$ cat src/rtl/branch_resolve_queue_if.sv
// Predictor-to-queue handshake plus the resolution and update-packet bus of branch_resolve_queue.
// The master modport is the predictor/resolution side, and the slave modport is the queue.
interface branch_resolve_queue_if #(
    parameter int M = 2
);
    logic          pred_valid;
    logic          pred_ready;
    logic [31:0]   pred_pc;
    logic          pred_taken;
    logic [M-1:0]  pred_ghr;
    logic          res_valid;
    logic          res_taken;
    logic          upd_valid;
    logic [31:0]   upd_pc;
    logic          upd_taken;
    logic [M-1:0]  upd_ghr;
    logic          upd_mispredict;
    logic          flush;

    modport master (
        output pred_valid, pred_pc, pred_taken, pred_ghr, res_valid, res_taken,
        input  pred_ready, upd_valid, upd_pc, upd_taken, upd_ghr, upd_mispredict, flush
    );

    modport slave (
        input  pred_valid, pred_pc, pred_taken, pred_ghr, res_valid, res_taken,
        output pred_ready, upd_valid, upd_pc, upd_taken, upd_ghr, upd_mispredict, flush
    );
endinterface

$ cat src/rtl/branch_resolve_queue.sv
// In-order queue of in-flight branch predictions that emits registered update packets and flushes on a mispredict.
// Defining BRQ_STATS_EN builds the saturating correct/total resolution counters; otherwise both counters read as 0.
module branch_resolve_queue #(
    parameter int M     = 2,
    parameter int DEPTH = 4,
    parameter int CNT_W = 32
) (
    input  logic                         i_clk,
    input  logic                         i_reset,
    branch_resolve_queue_if.slave        brq,
    output logic [$clog2(DEPTH+1)-1:0]   o_count,
    output logic [CNT_W-1:0]             o_correct_cnt,
    output logic [CNT_W-1:0]             o_total_cnt
);
    localparam int PW = $clog2(DEPTH);
    localparam int CW = $clog2(DEPTH+1);

    logic [31:0]   r_pc  [DEPTH];
    logic          r_tk  [DEPTH];
    logic [M-1:0]  r_ghr [DEPTH];
    logic [PW-1:0] r_head, r_tail;
    logic [CW-1:0] r_count;

    logic          r_upd_valid, r_upd_taken, r_upd_mis, r_flush;
    logic [31:0]   r_upd_pc;
    logic [M-1:0]  r_upd_ghr;

    logic w_ready, w_push, w_pop, w_mis;

    assign w_ready = (r_count < CW'(DEPTH)) && !i_reset;
    assign w_push  = brq.pred_valid && w_ready;
    assign w_pop   = brq.res_valid && (r_count != '0);
    assign w_mis   = w_pop && (r_tk[r_head] != brq.res_taken);

    // A push that coincides with a mispredict is dropped, so the write is gated too.
    always_ff @(posedge i_clk) begin
        if (w_push && !w_mis) begin
            r_pc[r_tail]  <= brq.pred_pc;
            r_tk[r_tail]  <= brq.pred_taken;
            r_ghr[r_tail] <= brq.pred_ghr;
        end
    end

    always_ff @(posedge i_clk) begin
        if (i_reset) begin
            r_head      <= '0;
            r_tail      <= '0;
            r_count     <= '0;
            r_upd_valid <= 1'b0;
            r_upd_taken <= 1'b0;
            r_upd_mis   <= 1'b0;
            r_upd_pc    <= '0;
            r_upd_ghr   <= '0;
            r_flush     <= 1'b0;
        end else begin
            r_upd_valid <= w_pop;
            r_flush     <= w_mis;
            if (w_pop) begin
                r_upd_pc    <= r_pc[r_head];
                r_upd_ghr   <= r_ghr[r_head];
                r_upd_taken <= brq.res_taken;
                r_upd_mis   <= w_mis;
            end
            if (w_mis) begin
                r_head  <= '0;
                r_tail  <= '0;
                r_count <= '0;
            end else begin
                if (w_push) r_tail <= r_tail + 1'b1;
                if (w_pop)  r_head <= r_head + 1'b1;
                r_count <= r_count + CW'(w_push) - CW'(w_pop);
            end
        end
    end

`ifdef BRQ_STATS_EN
    logic [CNT_W-1:0] r_correct_cnt, r_total_cnt;

    always_ff @(posedge i_clk) begin
        if (i_reset) begin
            r_correct_cnt <= '0;
            r_total_cnt   <= '0;
        end else begin
            if (w_pop && (r_total_cnt != '1))
                r_total_cnt <= r_total_cnt + 1'b1;
            if (w_pop && !w_mis && (r_correct_cnt != '1))
                r_correct_cnt <= r_correct_cnt + 1'b1;
        end
    end

    assign o_correct_cnt = r_correct_cnt;
    assign o_total_cnt   = r_total_cnt;
`else
    assign o_correct_cnt = '0;
    assign o_total_cnt   = '0;
`endif

    assign brq.pred_ready     = w_ready;
    assign brq.upd_valid      = r_upd_valid;
    assign brq.upd_pc         = r_upd_pc;
    assign brq.upd_taken      = r_upd_taken;
    assign brq.upd_ghr        = r_upd_ghr;
    assign brq.upd_mispredict = r_upd_mis;
    assign brq.flush          = r_flush;
    assign o_count            = r_count;
endmodule

$ cat src/flat_wrapper.sv
// flat-port wrapper written by rule: the top's interface ports become plain ports
module branch_resolve_queue_flat 
#(
    parameter int M     = 2,
    parameter int DEPTH = 4,
    parameter int CNT_W = 32
)
  (i_clk, i_reset, o_count, o_correct_cnt, o_total_cnt, brq_pred_valid, brq_pred_pc, brq_pred_taken, brq_pred_ghr, brq_res_valid, brq_res_taken, brq_pred_ready, brq_upd_valid, brq_upd_pc, brq_upd_taken, brq_upd_ghr, brq_upd_mispredict, brq_flush);
  branch_resolve_queue_if #(.M(M)) brq_i ();
  input  logic i_clk;
  input  logic i_reset;
  output logic [$clog2(DEPTH+1)-1:0] o_count;
  output logic [CNT_W-1:0] o_correct_cnt;
  output logic [CNT_W-1:0] o_total_cnt;
  input wire logic [$bits(brq_i.pred_valid)-1:0] brq_pred_valid;
  input wire logic [$bits(brq_i.pred_pc)-1:0] brq_pred_pc;
  input wire logic [$bits(brq_i.pred_taken)-1:0] brq_pred_taken;
  input wire logic [$bits(brq_i.pred_ghr)-1:0] brq_pred_ghr;
  input wire logic [$bits(brq_i.res_valid)-1:0] brq_res_valid;
  input wire logic [$bits(brq_i.res_taken)-1:0] brq_res_taken;
  output wire logic [$bits(brq_i.pred_ready)-1:0] brq_pred_ready;
  output wire logic [$bits(brq_i.upd_valid)-1:0] brq_upd_valid;
  output wire logic [$bits(brq_i.upd_pc)-1:0] brq_upd_pc;
  output wire logic [$bits(brq_i.upd_taken)-1:0] brq_upd_taken;
  output wire logic [$bits(brq_i.upd_ghr)-1:0] brq_upd_ghr;
  output wire logic [$bits(brq_i.upd_mispredict)-1:0] brq_upd_mispredict;
  output wire logic [$bits(brq_i.flush)-1:0] brq_flush;
  assign brq_i.pred_valid = brq_pred_valid;
  assign brq_i.pred_pc = brq_pred_pc;
  assign brq_i.pred_taken = brq_pred_taken;
  assign brq_i.pred_ghr = brq_pred_ghr;
  assign brq_i.res_valid = brq_res_valid;
  assign brq_i.res_taken = brq_res_taken;
  assign brq_pred_ready = brq_i.pred_ready;
  assign brq_upd_valid = brq_i.upd_valid;
  assign brq_upd_pc = brq_i.upd_pc;
  assign brq_upd_taken = brq_i.upd_taken;
  assign brq_upd_ghr = brq_i.upd_ghr;
  assign brq_upd_mispredict = brq_i.upd_mispredict;
  assign brq_flush = brq_i.flush;
  branch_resolve_queue #(.M(M), .DEPTH(DEPTH), .CNT_W(CNT_W)) u_core (.i_clk(i_clk), .i_reset(i_reset), .brq(brq_i), .o_count(o_count), .o_correct_cnt(o_correct_cnt), .o_total_cnt(o_total_cnt));
endmodule
$ cat config.mk
export PLATFORM = asap7
export DESIGN_NAME = branch_resolve_queue_flat
export DESIGN_NICKNAME = d
export VERILOG_FILES = /design/src/rtl/branch_resolve_queue_if.sv /design/src/rtl/branch_resolve_queue.sv /design/src/flat_wrapper.sv
export SDC_FILE = /design/constraint.sdc
export NUM_CORES = 1
export LEC_CHECK = 0
export BUFFER_PORTS_ARGS = -buffer_cell BUFx3_ASAP7_75t_R
export CAP_MARGIN = 20
export CELL_PAD_IN_SITES_DETAIL_PLACEMENT = 1
export CELL_PAD_IN_SITES_GLOBAL_PLACEMENT = 1
export CORE_AREA = 1 1 23 23.2
export CORNER = BC
export DETAILED_ROUTE_END_ITERATION = 16
export DIE_AREA = 0 0 24 24.2
export PLACE_DENSITY = 0.83
export RECOVER_POWER = 25
export SLEW_MARGIN = 40
export SYNTH_ARGS = -nofsm -noshare
export SYNTH_HDL_FRONTEND = slang
export SYNTH_SLANG_ARGS = --single-unit
export TNS_END_PERCENT = 1
$ cat constraint.sdc
# times in ps, capacitances in fF
create_clock -name i_clk -period 218 [get_ports i_clk]
set_clock_uncertainty 10 [all_clocks]
set_input_delay 32.7 -clock i_clk [delete_from_list [all_inputs] [get_ports i_clk]]
set_output_delay 32.7 -clock i_clk [all_outputs]
set_load 2 [all_outputs]
==> reports/results.ini, run 1 <==
[status]
status=complete, but fails checks
failed_checks=setup timing

[route]
routed_wl_mm=5.18
first_pass_iters=4
drc=0
ant_nets=0
viasPerCell=8.32
drtIter0Drc=305
avgRoutedWirePerCell_um=2.92
vias=14743

[placement]
dp_slack_ps=-4.97
numPortBuffers=81
gp_congestion=0.545
hpwl_mm=3.18

[synth]
synth.distinct_cells=31
synth_top_cells_by_area=DFFHQNx1 29%, AO31x2 17%, OA211x2 15%
syn_avg_cell_area_um2=0.128
yosys_most_used_dff=DFFHQNx1
synthArstFlopShare=0
synthCells=1495
yosysWarnings=1
ys_seq_area_frac=0.285
yosysTopAreaCell=DFFHQNx1
yosysMostFrequentCell=NAND2x1
ys_ff_latch=187
synth_area_um2=191
synth_top_area_frac=0.285
synth_commonest_cells=284 x NAND2x1, 248 x OR3x1, 243 x OA211x2

[min_path]
hold_depth=3
hold_class=in2reg
hold_start=i_reset

[setup_path]
cp_slowest_stage_delay_ps=41
path_class=reg2reg
worst_ep_arrival_time_ps=270
end_kind=register
path_depth=8
critPathRequiredTime_ps=265
r2r_slack_ps=-6
worst-path-buf-inv=3
startpoint_type=register
worstRegToRegCells=8
critical_path.cell_chain=AND2x2 -> AO21x2 -> BUFx6f -> AND3x4 -> OA31x2 -> BUFx12f -> BUFx12f -> OA211x2
path_delay_family=compound AO/OA/AOI/OAI gates
crit_path_frequent_cell=BUFx12f
cpMaxStageDelayCell=DFFHQNx1
path_max_fanout=11

[timing]
hold-worst-slack_ps=3.26
worst_slew_pin_slew_ps=104
setup_ws_ps=-5.70
period_minus_slack_ps=224
slew_violations=0
relSlewSlack=0.676
rsz0062_at_grt=true
setup_viol=109
fmaxAchievable_ghz=4.47
fin_crit_sh=1.03
hold_viol_final=0

[floorplanning]
num_io_pins=146
num_rows=81
dieArea_um2=581
dieWidth_um=24
coreArea_um2=479
die_h_um=24.2
start_util=0.399

[finish]
area_growth_pct=13.5
nNetsFinal=1638
ff_latch_area_um2=54.5
drive_above_1_share=0.431
num-fill-cells=2921
fin_util=0.453
n_antenna_cell=0
multi_input_area_um2=113

[power_and_ir_drop]
leakage_nw=152
powerDensity_mw_per_mm2=44000
power.total_w=0.00956
ir_worst_vdd_uv=16200

[cts]
htreeDepth=4
clock_latency_ps=69
cts_tree=done
cts_buffer_depth=2
root_buffer=BUFx8
cts.sinks=187
cts_buffers=17
clkTransAtPathRegs_ps=11

[grt]
use_m3=0.216
grt_max_degree=83
grt.overflow.total=0
gr-usage-all-layers=0.102
grt_busiest_layer=M2
grt_use_m4=0.0247
grt_pass1_wl_mm=7.53
grt_pass1_vias=13808
m2_usage=0.232

[run]
cap_violations=0

==> layer usage <==
layer	share of wire	up-vias	wire length (um)
M7	0	-	0
M4	0.098	132	507
M5	0.022	0	113
M6	0	0	0
M1	-	5340	-
M2	0.37	8314	1940
M3	0.51	957	2630
==> state kept, by name, summed over array words and instances, names as in the netlist, named ones only <==
signal,count
u_core.brq.upd_pc,32
u_core.brq.upd_valid,1
u_core.r_pc,128
u_core.brq.upd_taken,1
u_core.r_tail,2
u_core.brq.upd_ghr,2
u_core.r_tk,4
u_core.r_ghr,8
u_core.brq.upd_mispredict,1
u_core.brq.flush,1
u_core.o_count,3
u_core.r_head,2
==> power by group <==
part           total [W]  internal, W  switching, W
sequential       0.00300      0.00245      0.000553
combinational    0.00504      0.00258       0.00246
clock            0.00152     0.000920      0.000603
total            0.00956      0.00595       0.00361
==> area by class of cell <==
cell class,count,area share
clock inverter,9,0.00483
tie,64,0.0129
timing repair buffer,248,0.133
multi-input combinational,961,0.521
clock buffer,23,0.0311
inverter,118,0.0240
sequential,187,0.251
tap,162,0.0217
==> stage by stage <==
stage | area (um^2) | instances | setup TNS [ps]
floorplan | 194 | 1558 | -97.9
global placement | 200 | 1677 | -6.29
detailed placement | 200 | 1677 | -248
finish | 217 | 1772 | -241
CTS | 211 | 1744 | 0
global route | 217 | 1772 | -688
==> worst min-delay path, delay by kind of cell <==
kind / cells / cell delay (ps)
buf+inv: 1 / 13
compound gates: 1 / 18
simple gates: 1 / 15
==> repair_timing <==
action                                  CTS  global route
hold endpoints to repair                124             5
cloned                                    0            13
hold buffers                             35             2
gates resized for setup                   2            52
endpoints found under the setup margin   26           136
setup buffers                             0            13
pin swaps                                 1            36
==> placed cells by master (no fill, tap or decap), types with 3 or more instances in the layout <==
cell / count
INVx3: 4
AO21x1: 4
BUFx24: 5
AO31x2: 141
OR2x2: 4
BUFx2: 53
AND4x1: 3
AND3x1: 6
DFFHQNx1: 186
BUFx3: 116
OR3x1: 246
BUFx16f: 21
BUFx6f: 53
INVx1: 115
NAND2x1: 284
BUFx4f: 6
OA211x2: 243
BUFx12f: 15
TIELOx1: 64
INVx2: 3
AND2x2: 6
==> cells by family after synthesis <==
logic type                 after synthesis  share of synthesized area
AOI/OAI and AO/OA                      395                      0.327
xor gates and xnor gates                 2                    0.00168
adders and majority gates                2                    0.00175
buffers and inverters                  347                      0.127
DFF                                    187                      0.285
other                                    1                   0.000229
and+or+nand+nor                        561                      0.258
==> worst paths after layout <==
path                           end
min             u_core.r_pc[0][25]
min reg2reg  u_core.brq.upd_pc[10]
max              u_core.r_pc[0][8]
max reg2reg      u_core.r_pc[0][8]
Note: power is estimated with default switching activity, not from simulation.
==> inputs of run 2 (changes only) <==
==> constraint.sdc (replaced) <==
# times in ps, capacitances in fF
create_clock -name i_clk -period 218 [get_ports i_clk]
set_clock_uncertainty 10 [all_clocks]
set_input_delay 65.4 -clock i_clk [delete_from_list [all_inputs] [get_ports i_clk]]
set_output_delay 65.4 -clock i_clk [all_outputs]
set_load 2 [all_outputs]
==> reports/results.ini, run 2 (synthesis results as in run 1) <==
[status]
status=complete, but fails checks  ; unchanged
failed_checks=setup timing  ; unchanged

[finish]
mostFrequentLayoutCells=284 x NAND2x1, 246 x OR3x1, 243 x OA211x2  ; unchanged
top_register=u_core.r_pc  ; unchanged
drive_above_1_share=0.419  ; was 0.431
area_growth_pct=12.0  ; was 13.5%
final_cells=1743  ; was 1772
n_antenna_cell=0  ; unchanged
nNetsFinal=1609  ; was 1638
final_common_cell=NAND2x1  ; unchanged
largest_reg_flops=128  ; unchanged

[route]
avgRoutedWirePerCell_um=2.94  ; was 2.92 um
first_pass_iters=4  ; unchanged
drtIter0Drc=309  ; was 305
vias=14586  ; was 14743
ant_nets=0  ; unchanged
viasPerCell=8.37  ; was 8.32
drc=0  ; unchanged
routed_wl_mm=5.13  ; was 5.18 mm

[floorplanning]
coreArea_um2=479  ; unchanged
dieWidth_um=24  ; unchanged
dieArea_um2=581  ; unchanged
die_h_um=24.2  ; unchanged
num_rows=81  ; unchanged
num_io_pins=146  ; unchanged
start_util=0.399  ; unchanged

[setup_path]
r2r_slack_ps=-18  ; was -6 ps
path_class=reg2reg  ; unchanged
end_kind=register  ; unchanged
startpoint_type=register  ; unchanged
path_max_fanout=39  ; was 11
worstRegToRegCells=8  ; unchanged
worst_ep_arrival_time_ps=275  ; was 270 ps
worst_r2r_endpoint=u_core.r_pc[1][13]  ; was u_core.r_pc[0][8]
critPathRequiredTime_ps=258  ; was 265 ps

[timing]
setup_viol=160  ; was 109
worst_slew_pin_slew_ps=75.4  ; was 104 ps
setup_ws_ps=-17.5  ; was -5.70 ps
hold-worst-slack_ps=28.8  ; was 3.26 ps
fin_crit_sh=1.08  ; was 1.03
period_minus_slack_ps=236  ; was 224 ps
rsz0062_at_grt=true  ; unchanged
relSlewSlack=0.764  ; was 0.676
slew_violations=0  ; unchanged
hold_viol_final=0  ; unchanged
fmaxAchievable_ghz=4.25  ; was 4.47 GHz

[placement]
hpwl_mm=3.31  ; was 3.18 mm
numPortBuffers=81  ; unchanged
place_inst=1698  ; was 1677
dp_slack_ps=-28.3  ; was -4.97 ps
gp_congestion=0.555  ; was 0.545

[min_path]
hold_start=brq_res_valid  ; was i_reset
hold_depth=4  ; was 3
hold_class=in2reg  ; unchanged
hold_end=u_core.o_count[0]  ; was u_core.r_pc[0][25]

[cts]
htreeDepth=4  ; unchanged
clkTransAtPathRegs_ps=13  ; was 11 ps
cts_tree=done  ; unchanged
cts_buffers=17  ; unchanged
cts.sinks=187  ; unchanged
root_buffer=BUFx8  ; unchanged
clock_latency_ps=62  ; was 69 ps
cts_buffer_depth=2  ; unchanged

[power_and_ir_drop]
power.total_w=0.00958  ; was 0.00956 W
p_seq_frac=0.314  ; about the same
ir_worst_vdd_uv=16300  ; was 16200 uV
leakage_nw=150  ; was 152 nW
swShare=0.370  ; was 0.378
clockPowerShare=0.176  ; was 0.159
intPower_w=0.00603  ; was 0.00595 W
powerDensity_mw_per_mm2=44700  ; was 44000 mW/mm^2
combPwrFrac=0.510  ; was 0.527
p_sw_w=0.00355  ; was 0.00361 W

[grt]
grt_pass1_wl_mm=7.65  ; was 7.53 mm
gr-usage-all-layers=0.104  ; was 0.102
grt_max_degree=67  ; was 83
grt_pass1_vias=13675  ; was 13808
grt.overflow.total=0  ; unchanged

[run]
cap_violations=0  ; unchanged

==> run 2: worst max path at each step <==
stage                                 start  cells past startpoint                 end  slack [ps]
after global routing               register                      8  u_core.r_pc[1][13]         -17
after floorplan               brq_res_taken                      9  u_core.r_pc[1][10]         -11
after CTS                 u_core.o_count[2]                      3      brq_pred_ready          -8
after detailed placement      brq_res_taken                      7  u_core.r_ghr[3][0]         -28
after global placement        brq_res_taken                      7  u_core.r_ghr[2][0]         -27
final                              register                      8  u_core.r_pc[1][13]         -18
==> run 2: what timing repair did <==
action                                  4_1_cts  5_1_grt
pin swaps                                     8       80
setup buffers                                 2        4
hold buffers                                  0        0
gates resized for setup                      13       26
cloned                                        2        5
endpoints found under the setup margin      125      153
==> run 2: worst max-delay path, stage by stage, from the launching register on <==
cell,delay [ps]
DFFHQNx1,42
AND2x2,20
AO21x2,23
BUFx3,16
NOR3x1,10
OA31x2,26
BUFx6f,16
BUFx12f,15
OA211x2,28
==> run 2: cell type report <==
class,count,area [um^2]
Clock buffer,29,8.37
Timing Repair Buffer,219,25.4
Fill cell,2894,265
Sequential cell,187,54.5
Multi-Input combinational cell,961,113
Inverter,118,5.25
Clock inverter,3,0.262
Tap cell,162,4.72
Tie cell,64,2.80
==> run 2: routing by layer <==
metal  track usage  share of wire  up-vias  wire, um
M7               0              0        -         0
M6               0              0        0         0
M5          0.0223          0.023        0       118
M4          0.0285           0.11      126       554
M3           0.212           0.49      992      2520
M2           0.241           0.38     8185      1940
M1               -              -     5283         -
==> run 2: power groups by stage <==
stage	sequential (W)	clock [W]	combinational, W
after global placement	0.00303	0	0.00458
after CTS	0.00300	0.00170	0.00473
after floorplan	0.00299	0	0.00402
after global routing	0.00304	0.00174	0.00504
final	0.00300	0.00169	0.00488
after detailed placement	0.00304	0	0.00464
==> run 2: stage by stage <==
step | TNS, ps | area (um^2) | utilization
6_report | -1403 | 214 | 0.447
2_1_floorplan | -1474 | 196 | -
3_5_place_dp | -3352 | 202 | 0.421
4_1_cts | -295 | 212 | 0.442
5_1_grt | -1732 | 214 | 0.447
3_3_place_gp | -3268 | 202 | 0.421
